==> src/rtl/ft245_rx_reader.sv <==
// Synchronous FT245 FIFO read controller: strobes bytes out of the FTDI receive
// FIFO into a small first-word-fall-through buffer presented as a valid/ready stream.
module ft245_rx_reader #(
  parameter int DEPTH = 4
) (
  input  logic       clock_60mhz,
  input  logic       reset_n,
  input  logic [7:0] data,
  input  logic       rx_empty,
  output logic       read_n,
  output logic       output_enable_n,
  output logic [7:0] rx_data,
  output logic       rx_valid,
  input  logic       rx_ready,
  output logic       rx_active_led_n
);

  localparam int PW = $clog2(DEPTH);
  localparam logic [PW:0] DEPTH_C = (PW+1)'(DEPTH);
  localparam logic [PW:0] MIN_FREE = (PW+1)'(2);

  typedef enum logic [1:0] {IDLE, OE, READ} state_t;

  state_t        state_q, state_d;
  logic          read_n_q, read_n_d;
  logic          oe_n_q, oe_n_d;
  logic          led_n_q, led_n_d;
  logic [PW-1:0] wr_ptr_q, rd_ptr_q;
  logic [PW:0]   count_q, count_d;
  logic [PW:0]   free;
  logic [7:0]    mem_q [DEPTH];
  logic          push, pop;

  // A byte is taken whenever RD# is low and the chip still reports data at this edge.
  assign push     = !read_n_q && !rx_empty;
  assign rx_valid = (count_q != '0);
  assign pop      = rx_valid && rx_ready;
  assign free     = DEPTH_C - count_q;
  assign count_d  = count_q + (PW+1)'(push) - (PW+1)'(pop);

  assign read_n          = read_n_q;
  assign output_enable_n = oe_n_q;
  assign rx_active_led_n = led_n_q;
  assign rx_data         = rx_valid ? mem_q[rd_ptr_q] : 8'h00;

  always_ff @(posedge clock_60mhz or negedge reset_n) begin
    if (!reset_n) begin
      state_q  <= IDLE;
      read_n_q <= 1'b1;
      oe_n_q   <= 1'b1;
      led_n_q  <= 1'b1;
    end else begin
      state_q  <= state_d;
      read_n_q <= read_n_d;
      oe_n_q   <= oe_n_d;
      led_n_q  <= led_n_d;
    end
  end

  // Leaving READ when the buffer would be full keeps every strobed byte storable.
  always_comb begin
    state_d = state_q;
    case (state_q)
      IDLE: if (!rx_empty && (free >= MIN_FREE)) state_d = OE;
      OE:   state_d = rx_empty ? IDLE : READ;
      READ: if (rx_empty || (count_d == DEPTH_C)) state_d = IDLE;
      default: state_d = IDLE;
    endcase
  end

  always_comb begin
    read_n_d = 1'b1;
    oe_n_d   = 1'b1;
    led_n_d  = 1'b1;
    case (state_d)
      OE: oe_n_d = 1'b0;
      READ: begin
        read_n_d = 1'b0;
        oe_n_d   = 1'b0;
        led_n_d  = 1'b0;
      end
      default: ;
    endcase
  end

  always_ff @(posedge clock_60mhz or negedge reset_n) begin
    if (!reset_n) begin
      wr_ptr_q <= '0;
      rd_ptr_q <= '0;
      count_q  <= '0;
    end else begin
      if (push) wr_ptr_q <= wr_ptr_q + PW'(1);
      if (pop)  rd_ptr_q <= rd_ptr_q + PW'(1);
      count_q <= count_d;
    end
  end

  // Storage needs no reset: rx_data is masked while the buffer is empty.
  always_ff @(posedge clock_60mhz) begin
    if (push) mem_q[wr_ptr_q] <= data;
  end

endmodule

==> config.mk <==
export PLATFORM = asap7
export DESIGN_NAME = ft245_rx_reader
export DESIGN_NICKNAME = d
export VERILOG_FILES = /design/src/rtl/ft245_rx_reader.sv
export SDC_FILE = /design/constraint.sdc
export NUM_CORES = 1
export LEC_CHECK = 0
export BUFFER_PORTS_ARGS = -buffer_cell BUFx2_ASAP7_75t_R
export CAP_MARGIN = 20
export CORE_MARGIN = 0.5
export CORE_UTILIZATION = 52
export CORNER = BC
export CTS_BUF_LIST = BUFx8_ASAP7_75t_R
export CTS_CLUSTER_DIAMETER = 15
export DETAILED_ROUTE_END_ITERATION = 6
export GPL_ROUTABILITY_DRIVEN = 1
export PLACE_DENSITY = 0.75
export SLEW_MARGIN = 20
export SYNTH_ARGS = -nofsm -noshare
export SYNTH_HDL_FRONTEND = slang
export SYNTH_SLANG_ARGS = --single-unit
export TNS_END_PERCENT = 5
==> constraint.sdc <==
# times in ps, capacitances in fF
create_clock -name clock_60mhz -period 490 [get_ports clock_60mhz]
set_clock_uncertainty 15 [all_clocks]
set_input_delay 24.5 -clock clock_60mhz [delete_from_list [all_inputs] [get_ports clock_60mhz]]
set_output_delay 24.5 -clock clock_60mhz [all_outputs]
set_load 5 [all_outputs]
==> results of run 1 <==
critical path, cell delays in order, from the launching register on:
cell and delay (ps):
DFFASRHQNx1 71, NAND3x1 49, INVx1 15, OR3x1 28
FAx1 37, INVx1 17, NOR3x1 12, OA31x2 29
OA211x2 21
layout by cell type, fill, tap and decap left out, drive strengths merged:
cell | netlist | routed
DFFHQN | 32 | 32
NAND3 | 1 | 1
OAI21 | 1 | 1
DFFASRHQN | 11 | 11
OA211 | 17 | 17
OR4 | 3 | 3
AND3 | 4 | 4
AND2 | 2 | 2
OR3 | 5 | 5
NOR3 | 2 | 2
AND4 | 1 | 1
XNOR2 | 7 | 7
NAND2 | 41 | 41
FA | 1 | 1
OA21 | 34 | 34
AO21 | 9 | 9
OA31 | 1 | 1
BUF | 16 | 39
INV | 30 | 33
NOR2 | 11 | 11
TIEHI | 1 | 11
power by group:
part | internal, uW | switching, uW | total [uW]
logic | 221 | 171 | 392
registers | 250 | 82.8 | 333
clock network | 48.3 | 45.0 | 93.3
sequential cells by signal, summed over array words and instances, names as in the netlist:
name / count
count_q: 3
mem_q: 32
output_enable_n: 1
rd_ptr_q: 2
rx_active_led_n: 1
state_q: 2
wr_ptr_q: 2
logic make-up after synthesis:
logic type,Yosys count
compound gates,62
flops,43
other cells,1
simple gates,70
xor+xnor,7
fa+ha+maj,1
buf+inv,46
worst paths after layout:
check	from	to	slack (ps)	cells past startpoint
worst min register to register	mem_q[3][0]	mem_q[3][0]	30	2
min in group asynchronous	reset_n	state_q[1]	8	4
worst max-delay path	count_q[1]	output_enable_n	179	8
max in group asynchronous	reset_n	rx_active_led_n	427	4
worst max register to register	count_q[1]	output_enable_n	179	8
worst min-delay path	data[5]	mem_q[0][5]	1	3
per-stage QoR:
stage | utilization [%] | setup slack [ps] | instance area, um2 | cells | power [uW]
after floorplan | - | 208.2 | 31.94 | 240 | 682.2
after global placement | 56.49 | 188.0 | 32.98 | 303 | 723.6
after detailed placement | 56.49 | 181.9 | 32.98 | 303 | 727.9
after CTS | 59.64 | 180.3 | 34.82 | 322 | 821.7
after global routing | 59.64 | 172.1 | 34.82 | 322 | 845.2
final | 59.64 | 178.6 | 34.82 | 322 | 818.7
per-layer routing:
| layer | global-route usage (%) | part of all wire, % |
|---|---|---|
| M7 | 0 | 0 |
| M6 | 0 | 0 |
| M5 | 3.313 | 3.3 |
| M4 | 2.257 | 6.2 |
| M3 | 16.58 | 49 |
| M2 | 18.48 | 41 |
layout make-up:
type	instances	area share (%)
multi-input combinational	140	41.12
sequential	43	38.78
timing repair buffer	34	7.119
tap	56	4.690
inverter	30	3.936
clock buffer	5	2.513
tie	11	1.382
clock inverter	3	0.4606
==> qor.txt, run 1 <==
Adder-Cell Fraction of Synth Area = 0.6478%
M3 wire len = 236 um
Share of the synthesized area in the top cell type = 29.62%
HP Class = in -> reg
Remaining antenna violation count after routing = 0
Die ar. = 77.16 um2
Commonest cells post-synth = NAND2x1, OA21x2, DFFHQNx1, INVx1, OA211x2
Number of global-route vias before repair = 1889
TritonRoute pass-1 iters = 4
Relative slew slack = 36.76%
Number of max-cap violations = 0
FFs w/ async S/R, synth = 25.58%
Status = completed
Fin. Hold Viols = 0
Post-Syn Area = 31.51 um2
Main combinational cell family by area after synthesis = compound AO/OA/AOI/OAI gates
Yosys reg bits = 43
CP Launch Type = flop
WP data arrival = 320 ps
PwrDens = 23510 nW/um2
ANT cells = 0
Largest cells by area after synthesis = DFFHQNx1, DFFASRHQNx1, NAND2x1
Clk sinks = 43
Post-synthesis compound-gate area fraction = 20.87%
Routed len/inst = 1.497 um
Post-synthesis cell count = 230
Drt total wl = 482 um
Register area share after synthesis = 42.85%
Synth-to-Final Area Change = 10.51%
Nets = 278
Post-route clock period utilization = 63.54%
Simple logic cell fraction of the synthesized area = 20.36%
XOR/XNOR Fraction of Synth Area = 3.563%
Wire length on M2 = 198 um
Hold WS = 1.462 ps
TNS Setup = 0 ps
Clock slew at reported path FFs = 13 ps
# resized after CTS = 0
Grt ovf = 0
M4 wire length = 30 um
Cell with the most instances after synthesis = NAND2x1
Seq. cell area = 13.50 um2
DRC viols = 0
Final setup violation count = 0
Detailed Place HPWL = 319.6 um
Unrepaired setup endpoints after global routing = false
Yosys top cell by area = DFFHQNx1
Die Y = 8.784 um
Core footprint = 58.38 um2
Multi-input gate area = 14.32 um2
Syn Area/Cell = 0.1370 um2
Io pins = 24
CP max FO = 11
Port bufs = 23
Pins Over Slew Limit = 0
Crit path kind = reg -> reg
Tmin final = 311.4 ps
Synth Flop Type = DFFHQNx1
YS warnings = 1
Floorplan row count = 28
Maximum clock rate = 3212 MHz
Setup Buffers After CTS = 0
Maximum vdd drop = 0.003547 V
CTS H-tree depth = 2
CTS tree = built
Longest Clk Path Bufs = 2
Crit path capture type = flop
Tightest Pin Transition = 202.4 ps
Final GP Congestion = 0.5105
Cts hold-fix bufs = 11
All-layer global routing usage = 8.327%
Latest clock arrival within the worst-skew pair = 37 ps
Fillers = 345
Largest net degree at the start of global routing = 34
CTS Buf Count = 5
Starting Density = 53.97%
Vias per cell = 6.165
First-pass GRT wire length = 810 um
Detailed Route Iter0 Violations = 35
Layout cell share with drive strength beyond 1 = 39.10%
Yosys cell types = 26
Leakage dissipation = 0.01925 uW
Die W = 8.784 um
Clock root buffer = BUFx8
Vias after detailed routing = 1985
WP data required = 499 ps
(Power assumes the default switching activity.)
==> run 2, diff against run 1 <==
--- a/config.mk
+++ b/config.mk
@@ -14,7 +14,7 @@
 export CTS_CLUSTER_DIAMETER = 15
 export DETAILED_ROUTE_END_ITERATION = 6
 export GPL_ROUTABILITY_DRIVEN = 1
-export PLACE_DENSITY = 0.75
+export PLACE_DENSITY = 0.78
 export SLEW_MARGIN = 20
 export SYNTH_ARGS = -nofsm -noshare
 export SYNTH_HDL_FRONTEND = slang
==> constraint.sdc (replaced) <==
# times in ps, capacitances in fF
create_clock -name clock_60mhz -period 280 [get_ports clock_60mhz]
set_clock_uncertainty 15 [all_clocks]
set_input_delay 14 -clock clock_60mhz [delete_from_list [all_inputs] [get_ports clock_60mhz]]
set_output_delay 14 -clock clock_60mhz [all_outputs]
set_load 5 [all_outputs]
==> qor.txt, run 2 (synthesis results as in run 1) <==
Status = completed
Max reg flops = 32
Final setup violation count = 0
Latest clock arrival within the worst-skew pair = 36 ps
Starting Density = 53.97%
Crit path kind = reg -> reg
Detailed Route Iter0 Violations = 9
Layout cell share with drive strength beyond 1 = 43.26%
Hold-critical path endpoint = mem_q[0][1]
Post-route clock period utilization = 90.28%
Vias after detailed routing = 2011
CTS tree = built
Maximum vdd drop = 0.006926 V
Post-DP Area = 33.42 um2
Top reg by flops = mem_q
Die ar. = 77.16 um2
Pins Over Slew Limit = 0
Remaining antenna violation count after routing = 0
Synth-to-Final Area Change = 14.67%
Min-delay src = data[1]
TritonRoute pass-1 iters = 2
Tightest Pin Transition = 113.5 ps
Reg2reg path depth = 8
Core footprint = 58.38 um2
Final GP Congestion = 0.5160
CP max FO = 4
All-layer global routing usage = 8.350%
Floorplan row count = 28
WP data arrival = 261 ps
CTS H-tree depth = 2
Commonest cells after routing, fill and taps aside = BUFx2, NAND2x1, OA21x2, DFFHQNx1, INVx1
Post-route design area = 36.13 um2
Number of global-route vias before repair = 1949
Largest net degree at the start of global routing = 34
HP Class = in -> reg
Largest regs = mem_q x32, count_q x3
Grt ovf = 0
Clk sinks = 43
Leakage dissipation = 0.02021 uW
CP Launch Type = flop
Reg-to-Reg Start = count_q[2]
Crit path capture type = flop
Die Y = 8.784 um
R2R Path End = output_enable_n
Nets = 294
First-pass GRT wire length = 821 um
Fillers = 326
Hold path depth = 4
Clock root buffer = BUFx8
Detailed Place HPWL = 307 um
WP data required = 288 ps
ANT cells = 0
Seq. cell area = 13.50 um2
Vias per cell = 5.950
Clock slew at reported path FFs = 13 ps
Reg-to-reg setup timing slack = 27 ps
Multi-input gate area = 14.32 um2
Io pins = 24
Die W = 8.784 um
Drt total wl = 470 um
Number of max-cap violations = 0
Fin. Hold Viols = 0
Port bufs = 23
Unrepaired setup endpoints after global routing = false
Most common cell after layout, fill and taps aside = BUFx2
PwrDens = 40170 nW/um2
Routed len/inst = 1.391 um
Maximum clock rate = 3956 MHz
Relative slew slack = 64.54%
TNS Setup = 0 ps
DRC viols = 0
Tmin final = 252.8 ps
Longest Clk Path Bufs = 2
CTS Buf Count = 5
==> run 2: changes by cell type in the layout (fill, tap and decap cells not counted), sizes merged <==
cell,delta
BUF,+16
==> run 2: cell type report <==
type,count,area share [%]
clock buffers,5,2.421
clock inverters,3,0.6457
inverters,30,3.793
multi-input cells,140,39.63
flip-flops and latches,43,37.37
well taps,56,4.520
tie cells,11,1.332
repair buffers,50,10.29
==> run 2: how the worst max path moves through the flow <==
stage | endpoint | slack, ps | from | cells after the start
after floorplan | output_enable_n | 0.2 | count_q[1] | 10
after global placement | output_enable_n | 33 | count_q[2] | 8
after detailed placement | output_enable_n | 29 | count_q[2] | 8
after CTS | output_enable_n | 26 | count_q[2] | 8
after global routing | output_enable_n | 19 | count_q[2] | 8
final | output_enable_n | 27 | count_q[2] | 8
==> run 2: what timing repair did <==
| action | CTS | global route |
|---|---|---|
| resized for setup | 0 | 0 |
| setup buffers | 0 | 0 |
| endpoints found under the hold margin | 46 | 0 |
| hold buffers | 22 | 0 |
==> run 2: power breakdown <==
part	leakage [uW]	internal [uW]	switching [uW]
sequential	0.00592	438	97.7
clock	0.000924	86.9	83.5
combinational	0.0134	397	348
total	0.0202	922	529
==> run 2: worst max-delay path, stage by stage, from the launching register on <==
cell and delay (ps):
DFFASRHQNx1 54, NAND3x1 20, INVx1 11, OR3x1 26, FAx1 21, XNOR2x2 28
AND3x1 20, OA31x2 24, OA211x2 21
==> run 2: metal layers <==
metal	share of wire [%]	wire (um)	vias up	GRT usage, %
M1	-	-	831	-
M2	40	187	1078	19.18
M3	49	231	85	16.41
M4	7.9	37	17	2.526
M5	2.8	13	0	2.639
M6	0	0	0	0
M7	0	0	-	0
==> run 2: metrics by stage <==
stage          util [%]  setup slack [ps]  std cells  power, uW  hold WS (ps)
6_report          61.89             27.20        338       1451         1.939
3_3_place_gp      57.24             32.89        308       1277         3.557
5_1_grt           61.89             18.92        338       1501         2.057
3_5_place_dp      57.24             29.10        308       1282         3.644
4_1_cts           61.89             26.03        338       1457         1.759
2_1_floorplan         -            0.1643        240       1195        -26.79
==> run 3, diff against run 2 <==
==> constraint.sdc (replaced) <==
# times in ps, capacitances in fF
create_clock -name clock_60mhz -period 280 [get_ports clock_60mhz]
set_clock_uncertainty 15 [all_clocks]
set_input_delay 42 -clock clock_60mhz [delete_from_list [all_inputs] [get_ports clock_60mhz]]
set_output_delay 42 -clock clock_60mhz [all_outputs]
set_load 5 [all_outputs]
==> qor.txt, run 3 (synthesis results as in run 1) <==
Status = completed
Switching share of power = 36.34%
Logic pwr share = 51.8%
Port bufs = 23
DRC viols = 0
Io pins = 24
Max stage delay cell, worst path = DFFASRHQNx1
Routed len/inst = 1.447 um
Pins Over Slew Limit = 0
Internal power = 918.7 uW
Cts hold-fix bufs = 1
Remaining antenna violation count after routing = 0
Fin. Hold Viols = 0
Starting Density = 53.97%
Latest clock arrival within the worst-skew pair = 37 ps
First-pass GRT wire length = 787 um
Number of global-route vias before repair = 1786
Max reg flops = 32
Hold WS = 2.843 ps
Layout cell share with drive strength beyond 1 = 38.55%
Detailed Place HPWL = 312.9 um
HP Class = in -> async
P_sw = 524.5 uW
CP max FO = 33
Maximum clock rate = 3934 MHz
WP data arrival = 197 ps
Final setup violation count = 0
Clk sinks = 43
Relative slew slack = 65.17%
Die ar. = 77.16 um2
CP peak stage delay = 40 ps
Detailed Route Iter0 Violations = 35
Largest regs = mem_q x32, count_q x3
Largest delay share family, worst path = buffers and inverters
Clock root buffer = BUFx8
Setup Buffers After CTS = 0
Crit. path cell count = 5
Clock share of power = 11.5%
Die W = 8.784 um
Final GP Congestion = 0.5206
Clock slew at reported path FFs = 13 ps
Most common cell after layout, fill and taps aside = NAND2x1
Sequential share of power = 36.7%
Number of max-cap violations = 0
Post-DP Area = 33.50 um2
CP Launch Type = flop
Unrepaired setup endpoints after global routing = false
TNS Setup = 0 ps
CTS Buf Count = 5
Core footprint = 58.38 um2
Top reg by flops = mem_q
ANT cells = 0
Grt ovf = 0
Synth-to-Final Area Change = 9.950%
Tmin final = 254.2 ps
Vias per cell = 6.113
Cells along the critical path = BUFx3, NAND2x1, OA211x2, OA21x2, BUFx2
Post-route design area = 34.64 um2
Drt total wl = 460 um
All-layer global routing usage = 8.173%
Nets = 274
TritonRoute pass-1 iters = 4
Crit path kind = reg -> out
# resized after CTS = 0
Longest Clk Path Bufs = 2
Reg2reg path depth = 8
Crit path buffers/inverters = 2
Commonest cells after routing, fill and taps aside = NAND2x1, OA21x2, DFFHQNx1, INVx1, BUFx2
Die Y = 8.784 um
CTS H-tree depth = 2
Crit path capture type = output port
Final core utilization = 59.34%
Tightest Pin Transition = 111.5 ps
Post-route clock period utilization = 90.78%
Maximum vdd drop = 0.006409 V
PwrDens = 41660 nW/um2
Floorplan row count = 28
Leakage dissipation = 0.01931 uW
CTS tree = built
Vias after detailed routing = 1944
Largest net degree at the start of global routing = 34
Fillers = 323
WP data required = 223 ps
run 3: worst paths after layout:
kind | to | startpoint | slack, ps
setup / recovery | rx_data[2] | rd_ptr_q[1] | 26
hold / removal | wr_ptr_q[0] | reset_n | 3
setup reg to reg | output_enable_n | count_q[2] | 30
hold reg to reg | mem_q[3][2] | mem_q[3][2] | 30
max in group asynchronous | rx_active_led_n | reset_n | 223
min in group clock_60mhz | mem_q[0][4] | data[4] | 6
run 3: per-layer routing:
metal	GRT usage, %	wire length (um)
M2	18.46	183
M3	16.21	222
M4	2.633	43
M5	2.527	11
M6	0	0
M7	0	0
run 3: power groups by stage:
stage	Combinational, uW	Sequential, uW	Clock, uW
floorplan	660	535	0
global placement	743	537	0
detailed placement	749	538	0
CTS	751	531	167
global route	781	538	172
finish	748	530	165
run 3: stage by stage:
stage / setup WS, ps / cells / power (uW)
2_1_floorplan: 0.1643 / 240 / 1195
3_3_place_gp: 16.98 / 309 / 1280
3_5_place_dp: 13.43 / 309 / 1287
4_1_cts: 28.79 / 318 / 1450
5_1_grt: 21.81 / 318 / 1491
6_report: 25.83 / 318 / 1443
run 3: cell type report:
type / count / area (um2) / share of cell area [%]
Tie cell: 11 / 0.4811 / 1.389
Timing Repair Buffer: 30 / 2.274 / 6.566
Multi-Input combinational cell: 140 / 14.32 / 41.33
Clock inverter: 3 / 0.1895 / 0.5471
Tap cell: 56 / 1.633 / 4.714
Inverter: 30 / 1.371 / 3.956
Clock buffer: 5 / 0.8748 / 2.525
Sequential cell: 43 / 13.50 / 38.97
